`src/rtl/sbox_seq_pkg.sv`:
```
// Shared types and constants for the sbox sequencing controller.
package sbox_seq_pkg;

  localparam int unsigned NIBBLE_W = 4;
  localparam int unsigned PERF_W   = 16;

  typedef enum logic [1:0] {IDLE, ISSUE, DRAIN, RESP} state_e;

  typedef logic req_id_t;

endpackage

```
`src/rtl/sbox_seq_arb.sv`:
```
// Two-way round-robin arbiter; on a tie the requester other than the last winner is granted.
module sbox_seq_arb
  import sbox_seq_pkg::*;
(
  input  logic [1:0] i_valid,
  input  req_id_t    i_last_grant,
  output logic [1:0] o_grant
);

  always_comb begin
    o_grant = 2'b00;
    unique case (i_valid)
      2'b01:   o_grant = 2'b01;
      2'b10:   o_grant = 2'b10;
      2'b11:   o_grant = i_last_grant ? 2'b01 : 2'b10;
      default: o_grant = 2'b00;
    endcase
  end

endmodule

```
`src/rtl/sbox_seq_ctrl.sv`:
```
// Shares one registered sbox between two requesters, streaming words nibble by nibble.
// Define SBOX_SEQ_PERF_EN to add saturating grant and stall counters.
module sbox_seq_ctrl
  import sbox_seq_pkg::*;
#(
  parameter int unsigned NIBBLES = 4
) (
  input  logic                         clk,
  input  logic                         rst,
  input  logic                         req0_valid,
  output logic                         req0_ready,
  input  logic [NIBBLE_W*NIBBLES-1:0]  req0_data,
  input  logic                         req1_valid,
  output logic                         req1_ready,
  input  logic [NIBBLE_W*NIBBLES-1:0]  req1_data,
  output logic                         rsp_valid,
  input  logic                         rsp_ready,
  output logic [NIBBLE_W*NIBBLES-1:0]  rsp_data,
  output logic                         rsp_id,
  output logic [NIBBLE_W-1:0]          sbox_data,
  input  logic [NIBBLE_W-1:0]          sbox_out,
  output logic                         busy
`ifdef SBOX_SEQ_PERF_EN
  ,
  output logic [PERF_W-1:0]            perf_grant0,
  output logic [PERF_W-1:0]            perf_grant1,
  output logic [PERF_W-1:0]            perf_stall
`endif
);

  localparam int unsigned W     = NIBBLE_W * NIBBLES;
  localparam int unsigned IDX_W = (NIBBLES > 1) ? $clog2(NIBBLES) : 1;
  localparam logic [IDX_W-1:0] LAST_IDX = IDX_W'(NIBBLES - 1);

  state_e                            r_state, w_state_d;
  logic [IDX_W-1:0]                  r_idx;
  logic [NIBBLES-1:0][NIBBLE_W-1:0]  r_word;
  logic [W-1:0]                      r_result;
  req_id_t                           r_id, r_last_grant;
  logic [NIBBLE_W-1:0]               r_sbox_hold;
  logic [NIBBLE_W-1:0]               w_nibble;
  logic [1:0]                        w_grant;
  logic                              w_accept;
  logic [W+NIBBLE_W-1:0]             w_shift;

  sbox_seq_arb u_arb (
    .i_valid      ({req1_valid, req0_valid}),
    .i_last_grant (r_last_grant),
    .o_grant      (w_grant)
  );

  assign req0_ready = (r_state == IDLE) && w_grant[0];
  assign req1_ready = (r_state == IDLE) && w_grant[1];
  assign w_accept   = req0_ready | req1_ready;

  assign w_nibble  = r_word[r_idx];
  assign sbox_data = (r_state == ISSUE) ? w_nibble : r_sbox_hold;
  // Results arrive LSB nibble first, so shift in at the top and down by one nibble.
  assign w_shift   = {sbox_out, r_result};

  assign rsp_valid = (r_state == RESP);
  assign rsp_data  = r_result;
  assign rsp_id    = r_id;
  assign busy      = (r_state != IDLE);

  always_ff @(posedge clk) begin
    if (rst) r_state <= IDLE;
    else     r_state <= w_state_d;
  end

  always_comb begin
    w_state_d = r_state;
    unique case (r_state)
      IDLE:    if (w_accept) w_state_d = ISSUE;
      ISSUE:   if (r_idx == LAST_IDX) w_state_d = DRAIN;
      DRAIN:   w_state_d = RESP;
      RESP:    if (rsp_ready) w_state_d = IDLE;
      default: w_state_d = IDLE;
    endcase
  end

  always_ff @(posedge clk) begin
    if (rst) begin
      r_idx        <= '0;
      r_word       <= '0;
      r_result     <= '0;
      r_id         <= 1'b0;
      r_last_grant <= 1'b1;
      r_sbox_hold  <= '0;
    end else begin
      if (w_accept) begin
        r_word       <= req1_ready ? req1_data : req0_data;
        r_id         <= req1_ready;
        r_last_grant <= req1_ready;
        r_idx        <= '0;
      end
      if (r_state == ISSUE) begin
        r_sbox_hold <= w_nibble;
        r_idx       <= r_idx + 1'b1;
        if (r_idx != '0) r_result <= w_shift[W+NIBBLE_W-1:NIBBLE_W];
      end
      if (r_state == DRAIN) r_result <= w_shift[W+NIBBLE_W-1:NIBBLE_W];
    end
  end

`ifdef SBOX_SEQ_PERF_EN
  logic [PERF_W-1:0] r_perf_g0, r_perf_g1, r_perf_stall;

  always_ff @(posedge clk) begin
    if (rst) begin
      r_perf_g0    <= '0;
      r_perf_g1    <= '0;
      r_perf_stall <= '0;
    end else begin
      if (req0_ready && (r_perf_g0 != '1)) r_perf_g0 <= r_perf_g0 + 1'b1;
      if (req1_ready && (r_perf_g1 != '1)) r_perf_g1 <= r_perf_g1 + 1'b1;
      if ((r_state == RESP) && !rsp_ready && (r_perf_stall != '1)) begin
        r_perf_stall <= r_perf_stall + 1'b1;
      end
    end
  end

  assign perf_grant0 = r_perf_g0;
  assign perf_grant1 = r_perf_g1;
  assign perf_stall  = r_perf_stall;
`endif

endmodule

```
`config.mk`:
```
export PLATFORM = asap7
export DESIGN_NAME = sbox_seq_ctrl
export DESIGN_NICKNAME = d
export VERILOG_FILES = /design/src/rtl/sbox_seq_pkg.sv /design/src/rtl/sbox_seq_arb.sv /design/src/rtl/sbox_seq_ctrl.sv
export SDC_FILE = /design/constraint.sdc
export NUM_CORES = 1
export LEC_CHECK = 0
export BUFFER_PORTS_ARGS = -buffer_cell BUFx2_ASAP7_75t_R
export CAP_MARGIN = 40
export CORE_ASPECT_RATIO = 1.75
export CORE_UTILIZATION = 49
export CORNER = WC
export CTS_CLUSTER_DIAMETER = 50
export DETAILED_ROUTE_END_ITERATION = 8
export PLACE_DENSITY = 0.76
export REMOVE_ABC_BUFFERS = 1
export SYNTH_ARGS = -nofsm -noshare
export SYNTH_HDL_FRONTEND = slang
export SYNTH_SLANG_ARGS = --single-unit
```
`constraint.sdc`:
```
# times in ps, capacitances in fF
create_clock -name clk -period 365 [get_ports clk]
set_input_delay 36.5 -clock clk [delete_from_list [all_inputs] [get_ports clk]]
set_output_delay 36.5 -clock clk [all_outputs]
set_load 2 [all_outputs]
```
==> flow_summary.json, run 1 <==
{
  "antenna_cells": 0,
  "final_common_cell": "BUFx2",
  "maxCapViolCount": 0,
  "clk_pin_slew_ps": 57,
  "r2r_cells": 8,
  "syn2layout_area_growth_pct": 27.3,
  "seq_power_share_pct": 48.8,
  "power.share.clock_pct": 19.1,
  "p_leak_nw": 553,
  "die_w_um": 8.21,
  "tightest_slew_ps": 116,
  "grt_max_degree": 25,
  "cp-end-kind": "output pin",
  "drt_iter0_drc": 32,
  "yosys.area_share.simple_pct": 18.7,
  "clock_sinks": 42,
  "min_path_type": "in2reg",
  "setup_viol": 25,
  "wl_m2_um": 212,
  "cp.buffers_inverters": 2,
  "ios": 66,
  "path_cells": "BUFx6f, NAND2x1, OA211x2, OR3x1, OA21x2, BUFx6f",
  "crit_start": "r_idx[1]$_SDFFE_PP0P_",
  "cp_slowest_stage_delay_ps": 103,
  "synth.distinct_cells": 22,
  "endpoint": "sbox_data[0]",
  "ys_ff_latch": 42,
  "r2r_setup_slack_ps": -41,
  "finalCoreUtilization_pct": 64.9,
  "cts_max_level": 2,
  "swShare_pct": 29.0,
  "cts_max_path_buffers": 2,
  "cp_num_cells": 6,
  "drt-total-wl_um": 679,
  "r2r_end": "r_word[5]$_SDFFE_PP0P_",
  "drive_gt1_share_pct": 54.5,
  "fin_nets": 374,
  "wl_per_cell_um": 1.65,
  "routabilityCongestion": 0.512,
  "start_util_pct": 51.0,
  "synth.top_cell.area_share_pct": 37.1,
  "layout_common_cells": "77 x BUFx2, 42 x DFFHQNx1, 33 x INVx1",
  "setup.worst_path.start_class": "flip-flop",
  "r2r_start": "r_state[0]$_SDFFE_PP0P_",
  "grt_pass1_vias": 2527,
  "design_area_um2": 42.1,
  "final_max_slew_viol_count": 0,
  "route.m4.wl_um": 58,
  "power.density_nw_per_um2": 6190,
  "cpMostUsedCell": "BUFx6f",
  "crit_arrival_ps": 406,
  "synth_fa_ha_area_share_pct": 0,
  "fin_cells": 412,
  "postSynthAreaPerCell_um2": 0.127,
  "worst_hold_path.num_cells": 4,
  "dpl.hpwl_um": 492,
  "slew_headroom_pct": 63.7,
  "violations": "setup timing",
  "fill_cells": 367,
  "synth.yosys.warnings": 1,
  "via_per_inst": 6.15,
  "fin_skew_ps": 7.78,
  "place_area_um2": 38.3,
  "required_ps": 329,
  "place_ws_ps": -20.5,
  "dr_total_vias": 2533,
  "synth_comb_area_leader": "compound AO/OA/AOI/OAI gates",
  "insertion_delay_ps": 81,
  "dr.pass1.iters": 3,
  "synth_compound_area_share_pct": 30.0,
  "fin_ws_ps": -77.1,
  "root_buffer": "BUFx2",
  "ir_worst_vdd_uv": 1550,
  "port_buffers": 65,
  "crit_fanout": 12,
  "synth_area_leader_cell": "DFFHQNx1",
  "die_area_um2": 106,
  "finalCritPeriodShare_pct": 121,
  "drc_errors": 0,
  "core-area_um2": 64.8,
  "combPwrFrac_pct": 32.1,
  "rsz0062_at_grt": "yes",
  "p_int_w": 0.000185,
  "cts_buffers": 5,
  "outcome": "complete, but fails checks",
  "finalHoldViolCount": 0,
  "syn_inst": 260,
  "fin_crit_ps": 442,
  "m3_length_um": 377,
  "std_cell_rows": 39,
  "grt_pass1_wl_um": 1090,
  "synth_xor_area_share_pct": 0,
  "yosysSeqAreaShare_pct": 37.1,
  "overflow": 0,
  "slowest_stage": "DFFHQNx1",
  "placed_cells": 382,
  "switching_power_w": 0.0000756,
  "cpLargestDelayFamily": "flip-flops",
  "hold_ws_ps": 12.3,
  "cts_tree": "built",
  "crit_type": "reg2out",
  "synth_area_um2": 33.1,
  "synth.area.top_cells": "DFFHQNx1 37%, OA211x2 9.2%, OA21x2 9.0%",
  "fmax_mhz": 2260,
  "grtUsageTotal_pct": 7.98,
  "ant_nets": 0,
  "dieHeight_um": 12.9
}
kinds of logic after synthesis:
| group | Yosys count |
|---|---|
| AO/OA/AOI/OAI | 81 |
| buffers and inverters | 71 |
| AND/OR/NAND/NOR | 66 |
| flip-flops | 42 |
metal layers:
layer  track usage [%]  share of wire (%)
M6                   0                  0
M5                3.41                4.4
M7                   0                  0
M4                2.60                8.5
M3                18.7                 56
M2                13.9                 31
synth_stat cells:
library cell,n
AND3x1,3
OAI21x1,2
INVx1,35
AO221x1,8
AOI211x1,13
OR3x1,26
BUFx2,19
OA21x2,29
AND4x2,7
NOR2x1,4
BUFx6f,5
DFFHQNx1,42
AND2x2,4
BUFx4f,2
AND3x4,1
AND4x1,2
AO21x1,3
NOR2x2,1
INVx2,2
NAND2x1,18
BUFx3,8
OA211x2,26
power groups by stage:
| stage | Combinational, W | Clock [W] | Sequential, W |
|---|---|---|---|
| after global placement | 0.0000694 | 0 | 0.000132 |
| final | 0.0000837 | 0.0000498 | 0.000127 |
| after detailed placement | 0.0000699 | 0 | 0.000132 |
| after global routing | 0.0000878 | 0.0000536 | 0.000128 |
| after floorplan | 0.0000478 | 0 | 0.000133 |
| after CTS | 0.0000809 | 0.0000505 | 0.000127 |
state kept, by name (all words and copies together), names as in the netlist:
name / flops
r_idx: 2
r_last_grant: 1
r_sbox_hold: 4
r_state: 2
r_word: 16
rsp_data: 16
rsp_id: 1
area by class of cell:
cell class / instances / area [um2] / area share [%]
Clock buffer: 7 / 0.510 / 1.21
Tap cell: 78 / 2.27 / 5.40
Multi-Input combinational cell: 148 / 16.5 / 39.2
Sequential cell: 42 / 12.2 / 29.1
Timing Repair Buffer: 99 / 8.75 / 20.8
Clock inverter: 1 / 0.0729 / 0.173
Inverter: 37 / 1.72 / 4.09
repair_timing:
action	4_1_cts	5_1_grt
setup buffers	9	4
gates resized for setup	33	11
hold endpoints to repair	4	0
pin swaps	7	15
hold buffers	4	0
cloned	2	4
setup endpoints to repair	30	33
worst min-delay path: cells and delay by family:
family	cells	cell delay (ps)
buffers and inverters	1	21
AOI/OAI and AO/OA	2	54
and+or+nand+nor	1	12
per-stage QoR:
stage                     TNS (ps)  power, W
final                        -1005  0.000261
after floorplan              -1846  0.000180
after global routing         -1282  0.000269
after CTS                     -786  0.000259
after global placement       -66.4  0.000201
after detailed placement      -141  0.000202
worst min path at each step:
stage | start | end | slack [ps]
final | rsp_ready | r_state[1]$_SDFFE_PP0P_ | 12
after floorplan | rst | rsp_data[0]$_SDFFE_PP0P_ | 30
after global placement | rsp_data[1]$_SDFFE_PP0P_ | rsp_data[1]$_SDFFE_PP0P_ | 86
after global routing | req0_data[1] | r_word[1]$_SDFFE_PP0P_ | 8
after detailed placement | rsp_data[3]$_SDFFE_PP0P_ | rsp_data[3]$_SDFFE_PP0P_ | 87
after CTS | rsp_ready | r_state[1]$_SDFFE_PP0P_ | 9
No activity file was read; power rests on OpenSTA's default activity.
==> inputs of run 2 (changes only) <==
--- a/config.mk
+++ b/config.mk
@@ -10,6 +10,7 @@
 export CORE_ASPECT_RATIO = 1.75
 export CORE_UTILIZATION = 49
 export CORNER = WC
+export CTS_BUF_LIST = BUFx8_ASAP7_75t_R BUFx16f_ASAP7_75t_R
 export CTS_CLUSTER_DIAMETER = 50
 export DETAILED_ROUTE_END_ITERATION = 8
 export PLACE_DENSITY = 0.76
==> run 2 against run 1 <==
  * The flow still finishes with violations (setup timing)
  * Clock skew down 4.6 ps
  * Sequential share of layout area up 0.091 points
  * Critical path depth unchanged
  * Non-clock buffer count down 3
  * Die area unchanged
  * Setup slack better by 24 ps
  * Via count down 3.6%
  * Register-to-register slack better by 27 ps
  * Final area down 0.31%
  * Critical endpoint is now sbox_data[2]
  * Largest cell class unchanged
  * Highest routed layer unchanged
==> flow_summary.json, run 2 (synthesis results as in run 1) <==
{
  "fin_cells": 408,
  "p_leak_nw": 547,
  "cts_buffers": 5,
  "port_buffers": 65,
  "grt_max_degree": 26,
  "setup.worst_path.start_class": "flip-flop",
  "drc_errors": 0,
  "hold_ws_ps": 19.1,
  "cp_slowest_stage_delay_ps": 93,
  "routabilityCongestion": 0.512,
  "combPwrFrac_pct": 29.1,
  "dr_total_vias": 2443,
  "final_common_cell": "BUFx2",
  "finalHoldViolCount": 0,
  "maxCapViolCount": 0,
  "overflow": 0,
  "outcome": "complete, but fails checks",
  "ant_nets": 0,
  "dpl.hpwl_um": 492,
  "setup_viol": 22,
  "layout_common_cells": "70 x BUFx2, 42 x DFFHQNx1, 36 x INVx1",
  "fmax_mhz": 2390,
  "slowest_stage": "DFFHQNx1",
  "swShare_pct": 27.0,
  "insertion_delay_ps": 67,
  "via_per_inst": 5.99,
  "clock_sinks": 42,
  "crit_fanout": 12,
  "syn2layout_area_growth_pct": 27.0,
  "min_path_type": "in2reg",
  "route.m4.wl_um": 54,
  "dr.pass1.iters": 3,
  "drt_iter0_drc": 61,
  "core-area_um2": 64.8,
  "fin_ws_ps": -52.8,
  "fin_skew_ps": 3.16,
  "seq_power_share_pct": 45.1,
  "fin_nets": 370,
  "dieHeight_um": 12.9,
  "finalCritPeriodShare_pct": 114,
  "violations": "setup timing",
  "antenna_cells": 0,
  "placed_cells": 382,
  "finalPower_w": 0.000284,
  "p_int_w": 0.000207,
  "std_cell_rows": 39,
  "grtUsageTotal_pct": 7.77,
  "grt_pass1_wl_um": 1070,
  "cts_max_level": 2,
  "path_cells": "BUFx6f, NAND2x1, OA211x2, OR3x1, OA21x2, BUFx6f",
  "die_w_um": 8.21,
  "cpMostUsedCell": "BUFx6f",
  "rsz0062_at_grt": "yes",
  "grt_pass1_vias": 2479,
  "start_util_pct": 51.0,
  "crit_arrival_ps": 381,
  "fin_crit_ps": 418,
  "cts_max_path_buffers": 2,
  "crit_type": "reg2out",
  "power.share.clock_pct": 25.8,
  "clk_pin_slew_ps": 24,
  "slew_headroom_pct": 64.4,
  "cts_tree": "built",
  "tightest_slew_ps": 114,
  "drt-total-wl_um": 669,
  "die_area_um2": 106,
  "drive_gt1_share_pct": 52.7,
  "switching_power_w": 0.0000767,
  "root_buffer": "BUFx8",
  "required_ps": 329,
  "power.density_nw_per_um2": 6780,
  "ios": 66,
  "ir_worst_vdd_uv": 2080,
  "m3_length_um": 368,
  "final_max_slew_viol_count": 0,
  "cp-end-kind": "output pin",
  "hold_buffers": 0,
  "wl_per_cell_um": 1.64,
  "tns_ps": -377,
  "wl_m2_um": 217
}
==> run 2: cell type report <==
class,instances,area (um2)
fillers,374,22.9
clock buffers,5,0.875
clock inverters,3,0.160
well taps,78,2.27
flip-flops and latches,42,12.2
inverters,37,1.69
repair buffers,96,8.43
multi-input cells,147,16.3
==> run 2: worst max-delay path, delay by kind of cell (launching register included) <==
kind                   cells  cell delay [ps]
AOI/OAI and AO/OA          2               84
buffers and inverters      2               71
DFF                        1               93
and+or+nand+nor            2               64
==> run 2: path summary, 6_finish.rpt <==
check | startpoint | slack [ps] | to | depth (start not counted)
setup / recovery | r_idx[1]$_SDFFE_PP0P_ | -53 | sbox_data[2] | 6
hold reg to reg | rsp_data[0]$_SDFFE_PP0P_ | 86 | rsp_data[0]$_SDFFE_PP0P_ | 1
hold / removal | sbox_out[0] | 19 | rsp_data[12]$_SDFFE_PP0P_ | 2
setup reg to reg | r_state[0]$_SDFFE_PP0P_ | -15 | r_word[12]$_SDFFE_PP0P_ | 7
==> run 2: per-stage QoR <==
stage	setup WS [ps]	utilization, %	area [um2]
floorplan	-78.7	-	30.0
global placement	-12.9	59.1	38.3
detailed placement	-20.5	59.1	38.3
CTS	-54.0	63.0	40.9
global route	-63.5	64.7	42.0
finish	-52.8	64.7	42.0
==> run 2: what timing repair did <==
action | 4_1_cts | 5_1_grt
resized for setup | 24 | 15
pin swaps | 2 | 21
hold endpoints to repair | 0 | 0
cloned | 0 | 6
setup buffers | 9 | 3
endpoints found under the setup margin | 28 | 22
==> run 2: per-layer routing <==
layer  part of all wire, %  track usage [%]  up-vias
M1                       -                -     1030
M2                      32             13.6     1277
M3                      55             18.2      104
M4                     8.1             2.68       32
M5                     4.2             3.04        0
M6                       0                0        0
M7                       0                0        -
==> run 2: power by group through the flow <==
stage / Clock, W / Combinational (W) / Sequential (W)
2_1_floorplan: 0 / 0.0000478 / 0.000133
3_3_place_gp: 0 / 0.0000694 / 0.000132
3_5_place_dp: 0 / 0.0000699 / 0.000132
4_1_cts: 0.0000738 / 0.0000777 / 0.000128
5_1_grt: 0.0000770 / 0.0000870 / 0.000129
6_report: 0.0000734 / 0.0000828 / 0.000128
==> inputs of run 3 (changes only) <==
--- a/config.mk
+++ b/config.mk
@@ -15,6 +15,7 @@
 export DETAILED_ROUTE_END_ITERATION = 8
 export PLACE_DENSITY = 0.76
 export REMOVE_ABC_BUFFERS = 1
+export SETUP_SLACK_MARGIN = 5.0
 export SYNTH_ARGS = -nofsm -noshare
 export SYNTH_HDL_FRONTEND = slang
 export SYNTH_SLANG_ARGS = --single-unit
==> run 3 against run 2 <==
  * The run still ends with setup timing unresolved
  * Sequential share of layout area decreased by 0.41 points
  * Critical path depth unchanged
  * Register-to-register slack better by 3 ps
==> flow_summary.json, run 3 (synthesis results as in run 1) <==
{
  "place_area_um2": 38.3,
  "grt_max_degree": 26,
  "std_cell_rows": 39,
  "finalCoreUtilization_pct": 65.7,
  "power.share.clock_pct": 25.8,
  "combPwrFrac_pct": 29.4,
  "cts_max_path_buffers": 2,
  "p_int_w": 0.000208,
  "via_per_inst": 6.08,
  "wl_per_cell_um": 1.70,
  "insertion_delay_ps": 68,
  "drive_gt1_share_pct": 53.6,
  "crit_fanout": 12,
  "p_leak_nw": 566,
  "syn2layout_area_growth_pct": 28.8,
  "ant_nets": 0,
  "dr.pass1.iters": 4,
  "cts_max_level": 2,
  "dpl.hpwl_um": 492,
  "fin_crit_ps": 418,
  "clk_pin_slew_ps": 24,
  "final_common_cell": "BUFx2",
  "cts_buffers": 5,
  "fmax_mhz": 2390,
  "ir_worst_vdd_uv": 2080,
  "core-area_um2": 64.8,
  "seq_power_share_pct": 44.9,
  "m3_length_um": 397,
  "fin_ws_ps": -53.0,
  "swShare_pct": 27.0,
  "layout_common_cells": "71 x BUFx2, 42 x DFFHQNx1, 36 x INVx1",
  "start_util_pct": 51.0,
  "min_path_type": "in2reg",
  "slew_headroom_pct": 64.7,
  "grt_pass1_vias": 2487,
  "final_max_slew_viol_count": 0,
  "violations": "setup timing",
  "die_w_um": 8.21,
  "grtUsageTotal_pct": 7.88,
  "wl_m2_um": 216,
  "place_ws_ps": -20.5,
  "dr_total_vias": 2516,
  "hold_buffers": 0,
  "setup.worst_path.start_class": "flip-flop",
  "clock_sinks": 42,
  "finalCritPeriodShare_pct": 115,
  "cts_tree": "built",
  "grt_pass1_wl_um": 1080,
  "placed_cells": 382,
  "r2r_setup_slack_ps": -12,
  "drt_iter0_drc": 53,
  "finalHoldViolCount": 0,
  "die_area_um2": 106,
  "root_buffer": "BUFx8",
  "outcome": "complete, but fails checks",
  "port_buffers": 65,
  "power.density_nw_per_um2": 6710,
  "fin_cells": 414,
  "fill_cells": 359,
  "design_area_um2": 42.6,
  "tightest_slew_ps": 113,
  "crit_type": "reg2out",
  "seqCellArea_um2": 12.2,
  "fin_nets": 376,
  "drc_errors": 0,
  "maxCapViolCount": 0,
  "drt-total-wl_um": 703,
  "finalPower_w": 0.000285,
  "overflow": 0,
  "fin_skew_ps": 3.32,
  "ios": 66,
  "route.m4.wl_um": 61,
  "antenna_cells": 0,
  "rsz0062_at_grt": "yes",
  "dieHeight_um": 12.9,
  "multiInputGateArea_um2": 16.5,
  "required_ps": 329,
  "switching_power_w": 0.0000772,
  "crit_arrival_ps": 382,
  "cp-end-kind": "output pin",
  "setup_viol": 19,
  "routabilityCongestion": 0.512
}
==> run 3: cell types whose count changed in the layout (fill, tap and decap cells not counted) <==
cell,before,now
BUFx3,8,12
AND2x6,0,1
BUFx2,70,71
==> run 3: path summary, 6_finish.rpt <==
kind	startpoint	end	cells after the start
worst max-delay path	r_idx[1]$_SDFFE_PP0P_	sbox_data[0]	6
worst min-delay path	sbox_out[3]	rsp_data[15]$_SDFFE_PP0P_	2
worst max register to register	r_state[0]$_SDFFE_PP0P_	r_word[10]$_SDFFE_PP0P_	7
worst min register to register	rsp_data[0]$_SDFFE_PP0P_	rsp_data[0]$_SDFFE_PP0P_	1
==> run 3: cell type report <==
class | count | area share [%]
Clock buffer | 5 | 2.06
Clock inverter | 3 | 0.377
Sequential cell | 42 | 28.8
Multi-Input combinational cell | 148 | 38.7
Tap cell | 78 | 5.34
Inverter | 37 | 3.97
Timing Repair Buffer | 101 | 20.8
==> run 3: power groups by stage <==
stage	logic (W)	registers [W]	clock network (W)
after floorplan	0.0000478	0.000133	0
after global placement	0.0000694	0.000132	0
after detailed placement	0.0000699	0.000132	0
after CTS	0.0000783	0.000128	0.0000738
after global routing	0.0000878	0.000129	0.0000772
final	0.0000838	0.000128	0.0000736
==> run 3: through the flow <==
stage                     setup TNS, ps  hold slack [ps]
final                              -326             18.9
after global routing               -495             17.0
after CTS                          -211             18.2
after detailed placement           -141             86.9
after global placement            -66.4             85.6
after floorplan                   -1846             29.5
==> run 3: routing by layer <==
| layer | global-route usage (%) | part of all wire (%) | vias up |
|---|---|---|---|
| M6 | 0 | 0 | 0 |
| M4 | 2.64 | 8.7 | 31 |
| M5 | 3.04 | 4.0 | 0 |
| M7 | 0 | 0 | - |
| M1 | - | - | 1043 |
| M2 | 13.9 | 31 | 1311 |
| M3 | 18.5 | 56 | 131 |
==> run 3: worst max-delay path: stages (launching register included) <==
cell	delay [ps]
DFFHQNx1	93
BUFx6f	44
NAND2x1	15
OA211x2	53
OR3x1	49
OA21x2	32
BUFx6f	27
==> run 3: timing repair <==
| item | 4_1_cts | 5_1_grt |
|---|---|---|
| cloned | 0 | 8 |
| pin swaps | 2 | 24 |
| gates resized for setup | 26 | 15 |
| setup buffers | 10 | 8 |
| endpoints found under the setup margin | 30 | 32 |
| endpoints found under the hold margin | 0 | 0 |
